This run uses the ASAP7 PDK with modified .lib files. The gates' delay, capacitance and power values were changed, so the results differ from those of the original ASAP7. The other PDK files (.lef, .gds, wire RC) are unchanged.

File: src/rtl/aes_loader_pkg.sv
// Shared constants and types for the AES block loader.
package aes_loader_pkg;

    localparam int unsigned BLK_BYTES = 16;
    localparam int unsigned BYTE_W    = 8;
    localparam int unsigned CNT_W     = 5;
    localparam int unsigned BLK_W     = BLK_BYTES * BYTE_W;

    typedef enum logic {FILL, PRESENT} loader_state_t;

endpackage

File: src/rtl/aes_block_loader_if.sv
// FIFO read side, flush request and block handshake seen by the loader.
interface aes_block_loader_if;
    import aes_loader_pkg::*;

    logic              fifo_empty;
    logic [BYTE_W-1:0] fifo_r_data;
    logic              fifo_r_enable;
    logic              flush;
    logic [BLK_W-1:0]  blk_data;
    logic [CNT_W-1:0]  blk_len;
    logic              blk_last;
    logic              blk_valid;
    logic              blk_ready;

    // Loader side.
    modport master (
        input  fifo_empty,
        input  fifo_r_data,
        output fifo_r_enable,
        input  flush,
        output blk_data,
        output blk_len,
        output blk_last,
        output blk_valid,
        input  blk_ready
    );

    // FIFO and AES core side.
    modport slave (
        output fifo_empty,
        output fifo_r_data,
        input  fifo_r_enable,
        output flush,
        input  blk_data,
        input  blk_len,
        input  blk_last,
        input  blk_valid,
        output blk_ready
    );

endinterface

File: src/rtl/flex_counter.sv
// Up counter with synchronous clear (priority) and count enable.
module flex_counter #(
    parameter int unsigned Width = 4
) (
    input  logic             clk,
    input  logic             n_rst,
    input  logic             clear,
    input  logic             count_enable,
    output logic [Width-1:0] count_out
);

    logic [Width-1:0] count_q;

    // Count register: clear wins over enable.
    always_ff @(posedge clk or negedge n_rst) begin
        if (!n_rst) begin
            count_q <= '0;
        end else if (clear) begin
            count_q <= '0;
        end else if (count_enable) begin
            count_q <= count_q + Width'(1);
        end
    end

    assign count_out = count_q;

endmodule

File: src/rtl/aes_block_loader.sv
// Packs FIFO bytes into 128-bit AES blocks; flush closes a zero-padded partial block.
module aes_block_loader
    import aes_loader_pkg::*;
(
    input logic                clk,
    input logic                n_rst,
    aes_block_loader_if.master bus
);

    loader_state_t    state_q;
    logic [CNT_W-1:0] cnt;
    logic [BLK_W-1:0] asm_q;
    logic [BLK_W-1:0] asm_d;
    logic             flush_pend_q;
    logic [CNT_W-1:0] blk_len_q;
    logic             blk_last_q;
    logic             blk_valid_q;

    logic pop;
    logic handshake;
    logic last_pop;
    logic flush_now;

    // FIFO is first-word fall-through, so popping is purely a function of state and empty.
    assign pop       = (state_q == FILL) && !bus.fifo_empty;
    assign handshake = blk_valid_q && bus.blk_ready;
    assign last_pop  = pop && (cnt == CNT_W'(BLK_BYTES - 1));
    // Only reachable with the FIFO drained, so it never coincides with a pop.
    assign flush_now = (state_q == FILL) && bus.fifo_empty && flush_pend_q;

    flex_counter #(
        .Width (CNT_W)
    ) u_lane_cnt (
        .clk          (clk),
        .n_rst        (n_rst),
        .clear        (handshake),
        .count_enable (pop),
        .count_out    (cnt)
    );

    // Lane write: byte n of the block lands at [127-8n -: 8]; handshake zeroes all lanes.
    always_comb begin
        asm_d = asm_q;
        if (handshake) begin
            asm_d = '0;
        end else if (pop) begin
            for (int unsigned i = 0; i < BLK_BYTES; i++) begin
                if (cnt == CNT_W'(i)) begin
                    asm_d[BLK_W - 1 - BYTE_W * i -: BYTE_W] = bus.fifo_r_data;
                end
            end
        end
    end

    // Assembly register.
    always_ff @(posedge clk or negedge n_rst) begin
        if (!n_rst) begin
            asm_q <= '0;
        end else begin
            asm_q <= asm_d;
        end
    end

    // Control FSM with flush latch and registered block qualifiers.
    always_ff @(posedge clk or negedge n_rst) begin
        if (!n_rst) begin
            state_q      <= FILL;
            flush_pend_q <= 1'b0;
            blk_len_q    <= '0;
            blk_last_q   <= 1'b0;
            blk_valid_q  <= 1'b0;
        end else begin
            // A new request is never lost, even when it meets a consumed one.
            if (bus.flush) begin
                flush_pend_q <= 1'b1;
            end else if (flush_now) begin
                flush_pend_q <= 1'b0;
            end

            case (state_q)
                FILL: begin
                    if (last_pop) begin
                        state_q     <= PRESENT;
                        blk_valid_q <= 1'b1;
                        blk_len_q   <= CNT_W'(BLK_BYTES);
                        blk_last_q  <= 1'b0;
                    end else if (flush_now && (cnt != '0)) begin
                        state_q     <= PRESENT;
                        blk_valid_q <= 1'b1;
                        blk_len_q   <= cnt;
                        blk_last_q  <= 1'b1;
                    end
                end
                PRESENT: begin
                    if (handshake) begin
                        state_q     <= FILL;
                        blk_valid_q <= 1'b0;
                        blk_len_q   <= '0;
                        blk_last_q  <= 1'b0;
                    end
                end
            endcase
        end
    end

    assign bus.fifo_r_enable = pop;
    assign bus.blk_data      = asm_q;
    assign bus.blk_len       = blk_len_q;
    assign bus.blk_last      = blk_last_q;
    assign bus.blk_valid     = blk_valid_q;

endmodule
File: src/flat_wrapper.sv
// flat-port wrapper written by rule: the top's interface ports become plain ports
module aes_block_loader_flat import aes_loader_pkg::*;
  (clk, n_rst, bus_fifo_empty, bus_fifo_r_data, bus_fifo_r_enable, bus_flush, bus_blk_data, bus_blk_len, bus_blk_last, bus_blk_valid, bus_blk_ready);
  aes_block_loader_if bus_i ();
  input logic clk;
  input logic n_rst;
  input wire logic [$bits(bus_i.fifo_empty)-1:0] bus_fifo_empty;
  input wire logic [$bits(bus_i.fifo_r_data)-1:0] bus_fifo_r_data;
  output wire logic [$bits(bus_i.fifo_r_enable)-1:0] bus_fifo_r_enable;
  input wire logic [$bits(bus_i.flush)-1:0] bus_flush;
  output wire logic [$bits(bus_i.blk_data)-1:0] bus_blk_data;
  output wire logic [$bits(bus_i.blk_len)-1:0] bus_blk_len;
  output wire logic [$bits(bus_i.blk_last)-1:0] bus_blk_last;
  output wire logic [$bits(bus_i.blk_valid)-1:0] bus_blk_valid;
  input wire logic [$bits(bus_i.blk_ready)-1:0] bus_blk_ready;
  assign bus_i.fifo_empty = bus_fifo_empty;
  assign bus_i.fifo_r_data = bus_fifo_r_data;
  assign bus_fifo_r_enable = bus_i.fifo_r_enable;
  assign bus_i.flush = bus_flush;
  assign bus_blk_data = bus_i.blk_data;
  assign bus_blk_len = bus_i.blk_len;
  assign bus_blk_last = bus_i.blk_last;
  assign bus_blk_valid = bus_i.blk_valid;
  assign bus_i.blk_ready = bus_blk_ready;
  aes_block_loader u_core (.clk(clk), .n_rst(n_rst), .bus(bus_i));
endmodule
File: config.mk
export PLATFORM = asap7
export DESIGN_NAME = aes_block_loader_flat
export DESIGN_NICKNAME = d
export VERILOG_FILES = /design/src/rtl/aes_loader_pkg.sv /design/src/rtl/aes_block_loader_if.sv /design/src/rtl/flex_counter.sv /design/src/rtl/aes_block_loader.sv /design/src/flat_wrapper.sv
export SDC_FILE = /design/constraint.sdc
export NUM_CORES = 1
export LEC_CHECK = 0
export BC_NLDM_LIB_FILES = /design/modified/asap7sc7p5t_AO_RVT_FF_nldm_211120.lib /design/modified/asap7sc7p5t_INVBUF_RVT_FF_nldm_220122.lib /design/modified/asap7sc7p5t_OA_RVT_FF_nldm_211120.lib /design/modified/asap7sc7p5t_SIMPLE_RVT_FF_nldm_211120.lib /design/modified/asap7sc7p5t_SEQ_RVT_FF_nldm_220123.lib
export BUFFER_PORTS_ARGS = -buffer_cell BUFx4_ASAP7_75t_R
export CORE_UTILIZATION = 41
export CORNER = BC
export CTS_CLUSTER_SIZE = 40
export DETAILED_ROUTE_END_ITERATION = 10
export GPL_TIMING_DRIVEN = 0
export PLACE_DENSITY = 0.77
export SYNTH_ARGS = -nofsm -noshare
export SYNTH_HDL_FRONTEND = slang
export SYNTH_SLANG_ARGS = --single-unit
File: constraint.sdc
# times in ps, capacitances in fF
create_clock -name clk -period 140 [get_ports clk]
set_clock_uncertainty 20 [all_clocks]
set_input_delay 42 -clock clk [delete_from_list [all_inputs] [get_ports clk]]
set_output_delay 42 -clock clk [all_outputs]
set_load 2 [all_outputs]
File: asap7_excerpts/config.mk
# Some lines of asap7/config.mk
# The design's config.mk overrides what is set with ?=.
export DONT_USE_CELLS          = *x1p*_ASAP7* *xp*_ASAP7*
export DONT_USE_CELLS          += SDF* ICG*
export PLACE_DENSITY ?= 0.60
export MIN_ROUTING_LAYER       ?= M2
export MIN_CLK_ROUTING_LAYER   ?= M4
export MAX_ROUTING_LAYER       ?= M7
File: asap7_excerpts/tech.lef
# Some lines of asap7/lef/asap7_tech_1x_201209.lef
LAYER M2
  TYPE ROUTING ;
  DIRECTION HORIZONTAL ;
  WIDTH 0.018 ;
  PITCH 0.045 0.036 ;
END M2
LAYER M3
  TYPE ROUTING ;
  DIRECTION VERTICAL ;
  PITCH 0.036 ;
  WIDTH 0.018 ;
END M3
LAYER M4
  TYPE ROUTING ;
  DIRECTION HORIZONTAL ;
  PITCH 0.048 ;
  WIDTH 0.024 ;
END M4
LAYER M5
  TYPE ROUTING ;
  DIRECTION VERTICAL ;
  PITCH 0.048 ;
  WIDTH 0.024 ;
END M5
LAYER M6
  TYPE ROUTING ;
  DIRECTION HORIZONTAL ;
  PITCH 0.064 ;
  WIDTH 0.032 ;
END M6
LAYER M7
  TYPE ROUTING ;
  DIRECTION VERTICAL ;
  PITCH 0.064 ;
  WIDTH 0.032 ;
  TYPE ROUTING ;
  DIRECTION VERTICAL ;
END M7
# Some lines of asap7/lef/asap7sc7p5t_28_R_1x_220121a.lef
SITE asap7sc7p5t
  CLASS CORE ;
  SIZE 0.054 BY 0.270 ;
END asap7sc7p5t
File: asap7_excerpts/setRC.tcl
# Some lines of asap7/setRC.tcl
# Resistance in kohm and capacitance in fF, per um of wire. Final timing uses extracted values instead.
set_layer_rc -layer M2 -resistance 4.62311E-02 -capacitance 1.84542E-01
set_layer_rc -layer M3 -resistance 3.63251E-02 -capacitance 1.53955E-01
set_layer_rc -layer M4 -resistance 2.03083E-02 -capacitance 1.89434E-01
set_layer_rc -layer M5 -resistance 1.93005E-02 -capacitance 1.71593E-01
set_layer_rc -layer M6 -resistance 1.18619E-02 -capacitance 1.76146E-01
set_layer_rc -layer M7 -resistance 1.25311E-02 -capacitance 1.47030E-01
set_wire_rc -signal -resistance 3.23151E-02 -capacitance 1.73323E-01
set_wire_rc -clock -resistance 5.13971E-02 -capacitance 1.44549E-01
File: asap7_excerpts/modified/cells.lib
/* Modified .lib (not the original ASAP7 values) */
/* An excerpt, not the whole library; the values are the modified ones that the flow read. It holds,
   for a selection of cell families, the type with the most total area after synthesis. Some cells
   of the worst setup path after synthesis are included. Delay tables are given for some arcs of
   that path, cut to the rows and columns near its slews and loads. Of an arc's conditions, only
   those that set its delay on the path are kept. Further tables are examples, with their first few
   index points only. All files have the units and conditions of the first. Everything else is left
   out. */
/* /design/modified/asap7sc7p5t_AO_RVT_FF_nldm_211120.lib (modified) */
library (asap7sc7p5t_AO_RVT_FF_nldm_211120) {
  delay_model : table_lookup;
  capacitive_load_unit (1,ff);
  leakage_power_unit : "1pW";
  time_unit : "1ps";
  voltage_unit : "1V";
  nom_voltage : 0.77;
  lu_table_template (delay_template_7x7_x1) {
    variable_1 : input_net_transition;
    variable_2 : total_output_net_capacitance;
  }
  cell (AO21x1_ASAP7_75t_R) {
    area : 0.08748;
    leakage_power () {
      value : 95.1375;
    }
    pin (Y) {
      direction : output;
      function : "(A1 * A2) + (B)";
      timing () {
        related_pin : "A1";
        timing_sense : positive_unate;
        timing_type : combinational;
        cell_rise (delay_template_7x7_x1) {
          index_1 ("5, 10, 20");
          index_2 ("0.72, 1.44");
          values ( \
            "8.24469, 9.76565", \
            "8.83174, 10.3552", \
            "9.80371, 11.355" \
          );
        }
      }
    }
    pin (A1) {
      direction : input;
      capacitance : 0.682009;
    }
    pin (A2) {
      direction : input;
      capacitance : 0.69759;
    }
    pin (B) {
      direction : input;
      capacitance : 0.697909;
    }
  }
}
/* /design/modified/asap7sc7p5t_INVBUF_RVT_FF_nldm_220122.lib (modified) */
library (asap7sc7p5t_INVBUF_RVT_FF_nldm_211120) {
  lu_table_template (delay_template_7x7_x1) {
    variable_1 : input_net_transition;
    variable_2 : total_output_net_capacitance;
  }
  power_lut_template (power_template_7x7_x1) {
    variable_1 : input_transition_time;
    variable_2 : total_output_net_capacitance;
  }
  cell (BUFx2_ASAP7_75t_R) {
    area : 0.0729;
    leakage_power () {
      value : 76.5412;
    }
    pin (Y) {
      direction : output;
      function : "A";
      timing () {
        related_pin : "A";
        timing_sense : positive_unate;
        timing_type : combinational;
        cell_fall (delay_template_7x7_x1) {
          index_1 ("5, 10");
          index_2 ("5.76, 11.52");
          values ( \
            "11.2642, 15.2905", \
            "12.1982, 16.2233" \
          );
        }
      }
    }
    pin (A) {
      direction : input;
      capacitance : 0.54819;
    }
  }
  cell (INVx1_ASAP7_75t_R) {
    area : 0.04374;
    leakage_power () {
      value : 27.7238;
    }
    pin (Y) {
      direction : output;
      function : "!A";
      timing () {
        related_pin : "A";
        timing_sense : negative_unate;
        timing_type : combinational;
        cell_rise (delay_template_7x7_x1) {
          index_1 ("5, 10, 20");
          index_2 ("0.72, 1.44");
          values ( \
            "2.93439, 4.05016", \
            "3.76945, 5.00027", \
            "4.95121, 6.58612" \
          );
        }
      }
      internal_power () {
        related_pin : "A";
        rise_power (power_template_7x7_x1) {
          index_1 ("5, 10, 20");
          index_2 ("0.72, 1.44, 2.88");
          values ( \
            "0.106158, 0.109332, 0.111938", \
            "0.102211, 0.104122, 0.106056", \
            "0.10359, 0.104336, 0.104959" \
          );
        }
      }
    }
    pin (A) {
      direction : input;
      capacitance : 0.690553;
    }
  }
}
/* /design/modified/asap7sc7p5t_OA_RVT_FF_nldm_211120.lib (modified) */
library (asap7sc7p5t_OA_RVT_FF_nldm_211120) {
  lu_table_template (delay_template_7x7_x1) {
    variable_1 : input_net_transition;
    variable_2 : total_output_net_capacitance;
  }
  power_lut_template (power_template_7x7_x1) {
    variable_1 : input_transition_time;
    variable_2 : total_output_net_capacitance;
  }
  cell (OA211x2_ASAP7_75t_R) {
    area : 0.11664;
    leakage_power () {
      value : 117.561;
    }
    pin (Y) {
      direction : output;
      function : "(A1 * B * C) + (A2 * B * C)";
      timing () {
        related_pin : "B";
        timing_sense : positive_unate;
        timing_type : combinational;
        when : "(A1 * !A2 * C)";
        cell_rise (delay_template_7x7_x1) {
          index_1 ("5, 10");
          index_2 ("1.44, 2.88, 5.76");
          values ( \
            "11.9912, 13.7154, 16.5814", \
            "12.6028, 14.3265, 17.1938" \
          );
        }
      }
      internal_power () {
        related_pin : "C";
        when : "(!A1 * A2 * B)";
        rise_power (power_template_7x7_x1) {
          index_1 ("5, 10, 20");
          index_2 ("1.44, 2.88, 5.76");
          values ( \
            "0.28057, 0.287905, 0.299194", \
            "0.277968, 0.285055, 0.296441", \
            "0.274739, 0.280726, 0.284217" \
          );
        }
      }
    }
    pin (A1) {
      direction : input;
      capacitance : 0.638576;
    }
    pin (A2) {
      direction : input;
      capacitance : 0.673094;
    }
    pin (B) {
      direction : input;
      capacitance : 0.51568;
    }
    pin (C) {
      direction : input;
      capacitance : 0.527768;
    }
  }
}
/* /design/modified/asap7sc7p5t_SIMPLE_RVT_FF_nldm_211120.lib (modified) */
library (asap7sc7p5t_SIMPLE_RVT_FF_nldm_250407) {
  lu_table_template (delay_template_7x7) {
    variable_1 : input_net_transition;
    variable_2 : total_output_net_capacitance;
  }
  cell (AND3x1_ASAP7_75t_R) {
    area : 0.08748;
    cell_leakage_power : 61.2582;
    leakage_power () {
      value : 61.2582;
    }
    pin (Y) {
      direction : output;
      function : "(A * B * C)";
      timing () {
        related_pin : "A";
        timing_sense : positive_unate;
        timing_type : combinational;
        cell_rise (delay_template_7x7) {
          index_1 ("5, 10");
          index_2 ("0.72, 1.44, 2.88");
          values ( \
            "11.8655, 13.7939, 17.0868", \
            "12.8114, 14.7291, 18.0169" \
          );
        }
      }
    }
    pin (A) {
      direction : input;
      capacitance : 0.764387;
    }
    pin (B) {
      direction : input;
      capacitance : 0.716563;
    }
    pin (C) {
      direction : input;
      capacitance : 0.755138;
    }
  }
  cell (NAND2x1_ASAP7_75t_R) {
    area : 0.08748;
    cell_leakage_power : 88.3576;
    leakage_power () {
      value : 88.3576;
    }
    pin (Y) {
      direction : output;
      function : "(!A) + (!B)";
      timing () {
        related_pin : "B";
        timing_sense : negative_unate;
        timing_type : combinational;
        cell_rise (delay_template_7x7) {
          index_1 ("5, 10");
          index_2 ("0.72, 1.44");
          values ( \
            "4.67221, 6.23407", \
            "5.8529, 7.43729" \
          );
        }
      }
    }
    pin (A) {
      direction : input;
      capacitance : 1.19767;
    }
    pin (B) {
      direction : input;
      capacitance : 1.19941;
    }
  }
  cell (NOR2x1_ASAP7_75t_R) {
    area : 0.08748;
    cell_leakage_power : 64.6808;
    leakage_power () {
      value : 64.6808;
    }
    pin (Y) {
      direction : output;
      function : "(!A * !B)";
      timing () {
        related_pin : "A";
        timing_sense : negative_unate;
        timing_type : combinational;
        cell_rise (delay_template_7x7) {
          index_1 ("5, 10, 20");
          index_2 ("0.72, 1.44");
          values ( \
            "5.4229, 6.93272", \
            "6.39697, 7.95498", \
            "7.65188, 9.50947" \
          );
        }
      }
    }
    pin (A) {
      direction : input;
      capacitance : 1.26375;
    }
    pin (B) {
      direction : input;
      capacitance : 1.28086;
    }
  }
  cell (OR3x1_ASAP7_75t_R) {
    area : 0.08748;
    cell_leakage_power : 87.368;
    leakage_power () {
      value : 87.368;
    }
    pin (Y) {
      direction : output;
      function : "(A) + (B) + (C)";
    }
    pin (A) {
      direction : input;
      capacitance : 0.764823;
    }
    pin (B) {
      direction : input;
      capacitance : 0.717429;
    }
    pin (C) {
      direction : input;
      capacitance : 0.756134;
    }
  }
  cell (OR5x1_ASAP7_75t_R) {
    area : 0.11664;
    pin (Y) {
      direction : output;
      function : "(A) + (B) + (C) + (D) + (E)";
      timing () {
        related_pin : "D";
        timing_sense : positive_unate;
        timing_type : combinational;
        cell_fall (delay_template_7x7) {
          index_1 ("10, 20, 40");
          index_2 ("0.72, 1.44");
          values ( \
            "30.0319, 33.0179", \
            "31.586, 34.5719", \
            "34.2086, 37.2216" \
          );
        }
      }
    }
    pin (A) {
      direction : input;
      capacitance : 0.663788;
    }
    pin (B) {
      direction : input;
      capacitance : 0.611299;
    }
    pin (C) {
      direction : input;
      capacitance : 0.608955;
    }
    pin (D) {
      direction : input;
      capacitance : 0.60943;
    }
    pin (E) {
      direction : input;
      capacitance : 0.657129;
    }
  }
  cell (TIEHIx1_ASAP7_75t_R) {
    area : 0.04374;
    cell_leakage_power : 1.37511;
    leakage_power () {
      value : 1.37511;
    }
    pin (H) {
      direction : output;
      function : "1";
    }
  }
  cell (XNOR2x2_ASAP7_75t_R) {
    area : 0.16038;
    cell_leakage_power : 246.984;
    leakage_power () {
      value : 246.984;
    }
    pin (Y) {
      direction : output;
      function : "(A * B) + (!A * !B)";
      timing () {
        related_pin : "A";
        timing_sense : non_unate;
        timing_type : combinational;
        cell_rise (delay_template_7x7) {
          index_1 ("5, 10");
          index_2 ("1.44, 2.88, 5.76");
          values ( \
            "17.2103, 19.0922, 22.471", \
            "18.1693, 20.0557, 23.4311" \
          );
        }
      }
    }
    pin (A) {
      direction : input;
      capacitance : 1.00648;
    }
    pin (B) {
      direction : input;
      capacitance : 0.943336;
    }
  }
}
/* /design/modified/asap7sc7p5t_SEQ_RVT_FF_nldm_220123.lib (modified) */
library (asap7sc7p5t_SEQ_RVT_FF_nldm_220123) {
  lu_table_template (delay_template_7x7) {
    variable_1 : input_net_transition;
    variable_2 : total_output_net_capacitance;
  }
  power_lut_template (passive_power_template_7x1) {
    variable_1 : input_transition_time;
  }
  cell (DFFASRHQNx1_ASAP7_75t_R) {
    area : 0.37908;
    leakage_power () {
      value : 194.484;
    }
    pin (QN) {
      direction : output;
      function : "IQN";
      timing () {
        related_pin : "CLK";
        timing_sense : non_unate;
        timing_type : rising_edge;
        cell_rise (delay_template_7x7) {
          index_1 ("5, 10");
          index_2 ("0.72, 1.44");
          values ( \
            "21.058, 23.0712", \
            "21.9216, 23.9406" \
          );
        }
      }
    }
    pin (CLK) {
      direction : input;
      capacitance : 0.432711;
      internal_power () {
        when : "(!D * !RESETN * !SETN * !QN)";
        rise_power (passive_power_template_7x1) {
          index_1 ("5, 10, 20");
          values ( \
            "0.411435, 0.405482, 0.399716" \
          );
        }
      }
    }
    pin (D) {
      direction : input;
      capacitance : 0.536149;
    }
    pin (RESETN) {
      direction : input;
      capacitance : 0.690502;
    }
    pin (SETN) {
      direction : input;
      capacitance : 1.00144;
    }
    ff (IQN,IQNN) {
      clear : "!SETN";
      clocked_on : "CLK";
      next_state : "!D";
      preset : "!RESETN";
    }
  }
}
Results with the modified .lib:
=== Word-level counts from Yosys, hierarchy flattened ===
Cells that the tools add are included.

* Reduce and logical (&&, ||, !) cells: 44
* Mux-type cells: 36
* Equal/unequal tests: 17
* Bitwise operators: 1
* $add $sub $neg: 1

{| class="wikitable"
|+ Operators by type and width
! cell !! number
|-
| $mux 128 || 2
|-
| $mux 8 || 16
|-
| $eq 5x4->1 const B || 8
|-
| $reduce_bool 2->1 || 18
|-
| $reduce_and 2->1 || 17
|-
| $mux 5 || 5
|-
| $eq 5x3->1 const B || 4
|-
| $eq 5x2->1 const B || 2
|-
| $pmux 5 s2 || 1
|-
| $mux 1 || 9
|-
| $logic_and 1x1->1 || 6
|-
| $pmux 1 s2 || 3
|-
| $add 5x1->5 const B || 1
|-
| $eq 5x1->1 const B || 1
|-
| $logic_not 5->1 || 1
|-
| $reduce_bool 5->1 || 1
|-
| $ne 3x2->1 const B || 1
|-
| $ne 2x2->1 const B || 1
|-
| $logic_not 1->1 || 1
|-
| $not 1->1 || 1
|}

* Register bits after elaboration: 142
* Word-level logic and storage cells: 121

=== Depth between registers and ports, before layout ===
* Word-level depth: 7
* Depth in mapped cells: 7
* Mapped depth without buffers: 4

=== By module ===
A second synthesis with hierarchy kept.

* Cells, all modules: 687
* Area total of the unflattened synthesis: 99.727 µm²

{| class="wikitable"
|+ By module, submodules not included
! module !! times used !! seq. area each (µm²) !! area an instance (µm²) !! cells an instance
|-
| aes_block_loader || 1 || 51.934 || 95.499 || 656
|-
| flex_counter || 1 || 1.895 || 4.228 || 31
|}

=== Worst setup path before layout ===
Ideal clock, no wire load.

* Path kind: in2reg
* From: in bus_fifo_empty
* To: reg u_core.asm_q[61], in the netlist u_core.bus.blk_data[61]
* Library setup time: 8.3 ps
* Data arrival time: 122.8 ps
* Data required time: 111.7 ps
* Slack: -11.1 ps
* Stages: 6
* Path through: BUFx2 > OR5x1 > BUFx3 > BUFx3 > NAND2x1 > OA211x2

* Word-level cells in the longest chain between the ends: 4

{| class="wikitable"
|+ Ends and longest elaborated chain
! what !! line !! source
|-
| start: declaration || flat_wrapper.sv:7 || <nowiki>input wire logic [$bits(bus_i.fifo_empty)-1:0] bus_fifo_empty;</nowiki>
|-
| $logic_not 1->1 || aes_block_loader.sv:25 || <nowiki>assign pop = (state_q == FILL) && !bus.fifo_empty;</nowiki>
|-
| $logic_and 1x1->1 || aes_block_loader.sv:25 ||
|-
| $reduce_bool 2->1 (no line) || n/a ||
|-
| $reduce_and 2->1 (no line) || n/a ||
|-
| end signal: assignment || aes_block_loader.sv:60 || <nowiki>asm_q <= asm_d;</nowiki>
|-
| end: declaration || aes_block_loader.sv:12 || <nowiki>logic [BLK_W-1:0] asm_q;</nowiki>
|}

Every way passes these cells.
A chain may end at the register's enable or synchronous reset.

=== Use of the excerpt's cells after synthesis ===
{| class="wikitable"
|+ Cells by type
! cell type !! number !! total area (µm²)
|-
| DFFASRHQNx1 || 142 || 53.829
|-
| OA211x2 || 121 || 14.113
|-
| INVx1 || 142 || 6.211
|-
| AO21x1 || 58 || 5.074
|-
| NAND2x1 || 55 || 4.811
|-
| BUFx2 || 48 || 3.499
|-
| OR3x1 || 35 || 3.062
|-
| AND3x1 || 13 || 1.137
|-
| OR5x1 || 5 || 0.583
|-
| NOR2x1 || 6 || 0.525
|-
| XNOR2x2 || 2 || 0.321
|-
| TIEHIx1 || 1 || 0.044
|-
| other types (19) || 59 || 6.648
|-
| all cells || 687 || 99.858
|}

=== Slew, load and delay along the worst setup path after synthesis ===
Ideal clock, no wire load.

* Path kind: in2reg
* Input arrival: 42.0 ps

{| class="wikitable"
|+ Arc by arc
! cell type !! timing arc !! edges !! input slew (ps) !! load capacitance (fF) !! arc delay (ps) !! output arrival (ps)
|-
| BUFx2 || A -> Y || fall -> fall || 0.0 || 7.24 || 11.4 || 53.4
|-
| OR5x1 || D -> Y || fall -> fall || 12.1 || 0.66 || 30.1 || 83.5
|-
| BUFx3 || A -> Y || fall -> fall || 10.3 || 7.86 || 11.6 || 95.0
|-
| BUFx3 || A -> Y || fall -> fall || 9.3 || 7.78 || 11.4 || 106.4
|-
| NAND2x1 || B -> Y || fall -> rise || 9.3 || 0.52 || 5.2 || 111.6
|-
| OA211x2 || B -> Y || rise -> rise || 7.3 || 0.54 || 11.2 || 122.8
|}

* Data arrival time: 122.8 ps
* Data required time: 111.7 ps
* Slack: -11.1 ps

Results with the modified .lib:
==> impl_metrics.env <==
export IMPL_hpwl_mm=1.77
export IMPL_netlist_area_leader_share_pct=53.9
export IMPL_viasPerCell=6.97
export IMPL_worstPathRequired_ps=166
export IMPL_htree_levels=4
export IMPL_yosysTopAreaCell="DFFASRHQNx1"
export IMPL_ir_drop_mv=15.3
export IMPL_drv_slew=51
export IMPL_arrival_ps=179
export IMPL_cp_max_fo=142
export IMPL_coreArea_sq_um=239
export IMPL_grt_max_degree=143
export IMPL_clock_path_buffers=2
export IMPL_synth_area_sq_um=99.9
export IMPL_worstRegToRegCells=5
export IMPL_yosysWarnings=1
export IMPL_cts_sinks=142
export IMPL_place_port_buffers=140
export IMPL_ys_seq_elements=142
export IMPL_fin_ws_ps=-13.1
export IMPL_hp_class="primary input to asynchronous set/reset pin"
export IMPL_use_m3_pct=18.9
export IMPL_area_growth_syn_to_layout_pct=35.9
export IMPL_violations="hold timing, slew limit, setup timing"
export IMPL_clockRootBuffer="BUFx4"
export IMPL_hold_viol=2
export IMPL_setup_worst_path_end_class="asynchronous set/reset pin"
export IMPL_cp_top_family="buffers and inverters"
export IMPL_power_total_uw=6150
export IMPL_cts_tree="done"
export IMPL_crit_path_cell_trace="BUFx4"
export IMPL_p_leak_uw=0.0793
export IMPL_drc=0
export IMPL_fmax_mhz=6530
export IMPL_status="finished, violations left"
export IMPL_pin_count=149
export IMPL_critPathLaunchType="primary input"
export IMPL_grt_ovfl_total=0
export IMPL_r2r_start="u_core.u_lane_cnt.count_out[2]$_DFFE_PN0P_"
export IMPL_dr_pass1_iters=4
export IMPL_grt_use_m4_pct=3.49
export IMPL_critPathSlowestCell="BUFx4"
export IMPL_drt_total_wl_mm=2.60
export IMPL_grt_pass1_wl_mm=3.80
export IMPL_diodes=0
export IMPL_grtUsagem2_pct=24.0
export IMPL_cp_slowest_stage_delay_ps=18
export IMPL_r2r_end="u_core.bus.blk_data[7]$_DFFE_PN0P_"
export IMPL_drv_cap=0
export IMPL_grt_usage_pct=9.87
export IMPL_ant_nets=0
export IMPL_ys_seq_area_share_pct=53.9
export IMPL_holdWs_ps=-2.98
export IMPL_drive_above_1_share_pct=43.2
export IMPL_slew_headroom_pct=-15.5
export IMPL_p_per_area_nw_per_um2=45300
export IMPL_syn_area_per_cell_sq_um=0.145
export IMPL_rrSetupSlack_ps=-5
export IMPL_synth_cell_types=31
export IMPL_start_util_pct=41.7
export IMPL_cts_buffers=17
export IMPL_crit_buf_inv=1
export IMPL_synth_area_leaders="DFFASRHQNx1 (54%), OA211x2 (14%), INVx1 (6.2%)"
export IMPL_path_class="primary input to asynchronous set/reset pin"
export IMPL_vias=8038
export IMPL_fin_crit_sh_pct=109
export IMPL_avgRoutedWirePerCell_microns=2.25
export IMPL_grt_pass1_vias=6987
export IMPL_nFillCells=1215
export IMPL_setup_tns_ps=-520
export IMPL_multi_input_area_sq_um=35.8
export IMPL_dieArea_sq_um=310
export IMPL_clk_pin_slew_worst_paths_ps=6
export IMPL_insertion_delay_ps=34
export IMPL_finalWeightedCongestion=0.574
export IMPL_finalSetupViolCount=67
export IMPL_top_usage_layer="M2"
export IMPL_fp_dieH_microns=17.6
export IMPL_syn_inst=687
export IMPL_nets=1041
export IMPL_die_x_microns=17.6
export IMPL_drt_initial_drc_count=199
export IMPL_regArea_sq_um=53.8
export IMPL_finalCriticalPeriod_ps=153
export IMPL_worst_slew_pin_slew_ps=370
export IMPL_rsz0062_at_grt="yes"
export IMPL_num_rows=57
## sequential cells by signal, indices dropped and copies added, names as in the netlist
name	cells
u_core.bus.blk_valid	1
u_core.flush_pend_q	1
u_core.bus.blk_len	5
u_core.state_q	1
u_core.u_lane_cnt.count_out	5
u_core.bus.blk_last	1
u_core.bus.blk_data	128
## routing by layer
metal  routed length (microns)  vias up  part of all wire [%]
M2                         911     4400                    35
M5                          73        2                   2.8
M4                         345       95                    13
M6                           7        0                  0.27
M1                           -     2821                     -
M7                           0        -                     0
M3                        1260      720                    48
## per-stage QoR
stage	cells	area, sq um	utilization [%]	hold WS [ps]	setup WS (ps)
2_1_floorplan	828	107	-	5.19	-0.950
3_3_place_gp	1082	124	51.9	6.51	-21.1
3_5_place_dp	1082	124	51.9	6.22	-21.2
4_1_cts	1124	131	54.8	3.60	-5.61
5_1_grt	1154	136	56.7	-0.834	-8.63
6_report	1154	136	56.7	-2.98	-13.1
## cell usage in the layout (no fill, tap or decap), drive strengths merged, types with 7 or more instances in the layout
cell / n
OR3: 37
NAND2: 55
AND3: 13
OA211: 121
DFFASRHQN: 142
TIEHI: 142
AND2: 7
NOR2: 7
AO21: 58
INV: 149
BUF: 271
## repair_timing
item                                    4_1_cts  5_1_grt
pin swaps                                     6       32
setup buffers                                12       21
endpoints found under the setup margin       71      101
hold buffers                                  0        0
cloned                                        0        9
resized for setup                            16       59
## where the power goes
part           total (uW)  leakage (uW)  switching (uW)  internal [uW]
Clock                1230       0.00420             568            657
Sequential           2250        0.0149             211           2040
Combinational        2670        0.0602            1370           1300
Total                6150        0.0793            2150           4000
## cell type report
type,count,share of cell area [%]
Tap cell,114,2.45
Timing Repair Buffer,181,13.7
Clock inverter,7,0.408
Inverter,142,4.67
Buffer,66,4.73
Sequential cell,142,39.7
Tie cell,142,4.58
Multi-Input combinational cell,336,26.4
Clock buffer,24,3.44
## cell usage after synthesis
cell and instances:
AND2x2 7, AND3x1 13, AND4x1 4, AND5x2 2, AO21x1 58, AO221x1 1, AO32x1 5, AOI211x1 1
AOI21x1 1, AOI22x1 1, BUFx2 48, BUFx3 13, BUFx4f 3, BUFx6f 3, DFFASRHQNx1 142, INVx1 142
NAND2x1 55, NAND3x1 1, NOR2x1 6, NOR3x1 1, OA211x2 121, OA21x2 5, OAI21x1 2, OR2x2 3
OR3x1 35, OR3x2 2, OR4x1 3, OR4x2 1, OR5x1 5, TIEHIx1 1, XNOR2x2 2
## how the worst max path moves through the flow
stage                                        start                                  end  slack (ps)  cells past startpoint
after floorplan                     bus_fifo_empty  u_core.bus.blk_data[61]$_DFFE_PN0P_          -1                      6
after global placement              bus_fifo_empty  u_core.bus.blk_data[61]$_DFFE_PN0P_         -21                      7
after detailed placement            bus_fifo_empty  u_core.bus.blk_data[62]$_DFFE_PN0P_         -21                      7
after CTS                 u_core.state_q$_DFF_PN0_                    bus_fifo_r_enable          -6                      3
after global routing      u_core.state_q$_DFF_PN0_                    bus_fifo_r_enable          -9                      3
final                                        n_rst  u_core.bus.blk_data[17]$_DFFE_PN0P_         -13                      1
## kinds of logic (layout without fill, tap and decap cells)
kind of cell | Yosys count | in the layout | synth area share (%)
AOI/OAI and AO/OA | 195 | 195 | 21.1
DFF | 142 | 142 | 53.9
xor gates and xnor gates | 2 | 2 | 0.321
other | 1 | 142 | 0.0438
and+or+nand+nor | 138 | 139 | 13.0
buffers and inverters | 209 | 420 | 11.7
Power figures use the tool's default switching activity.
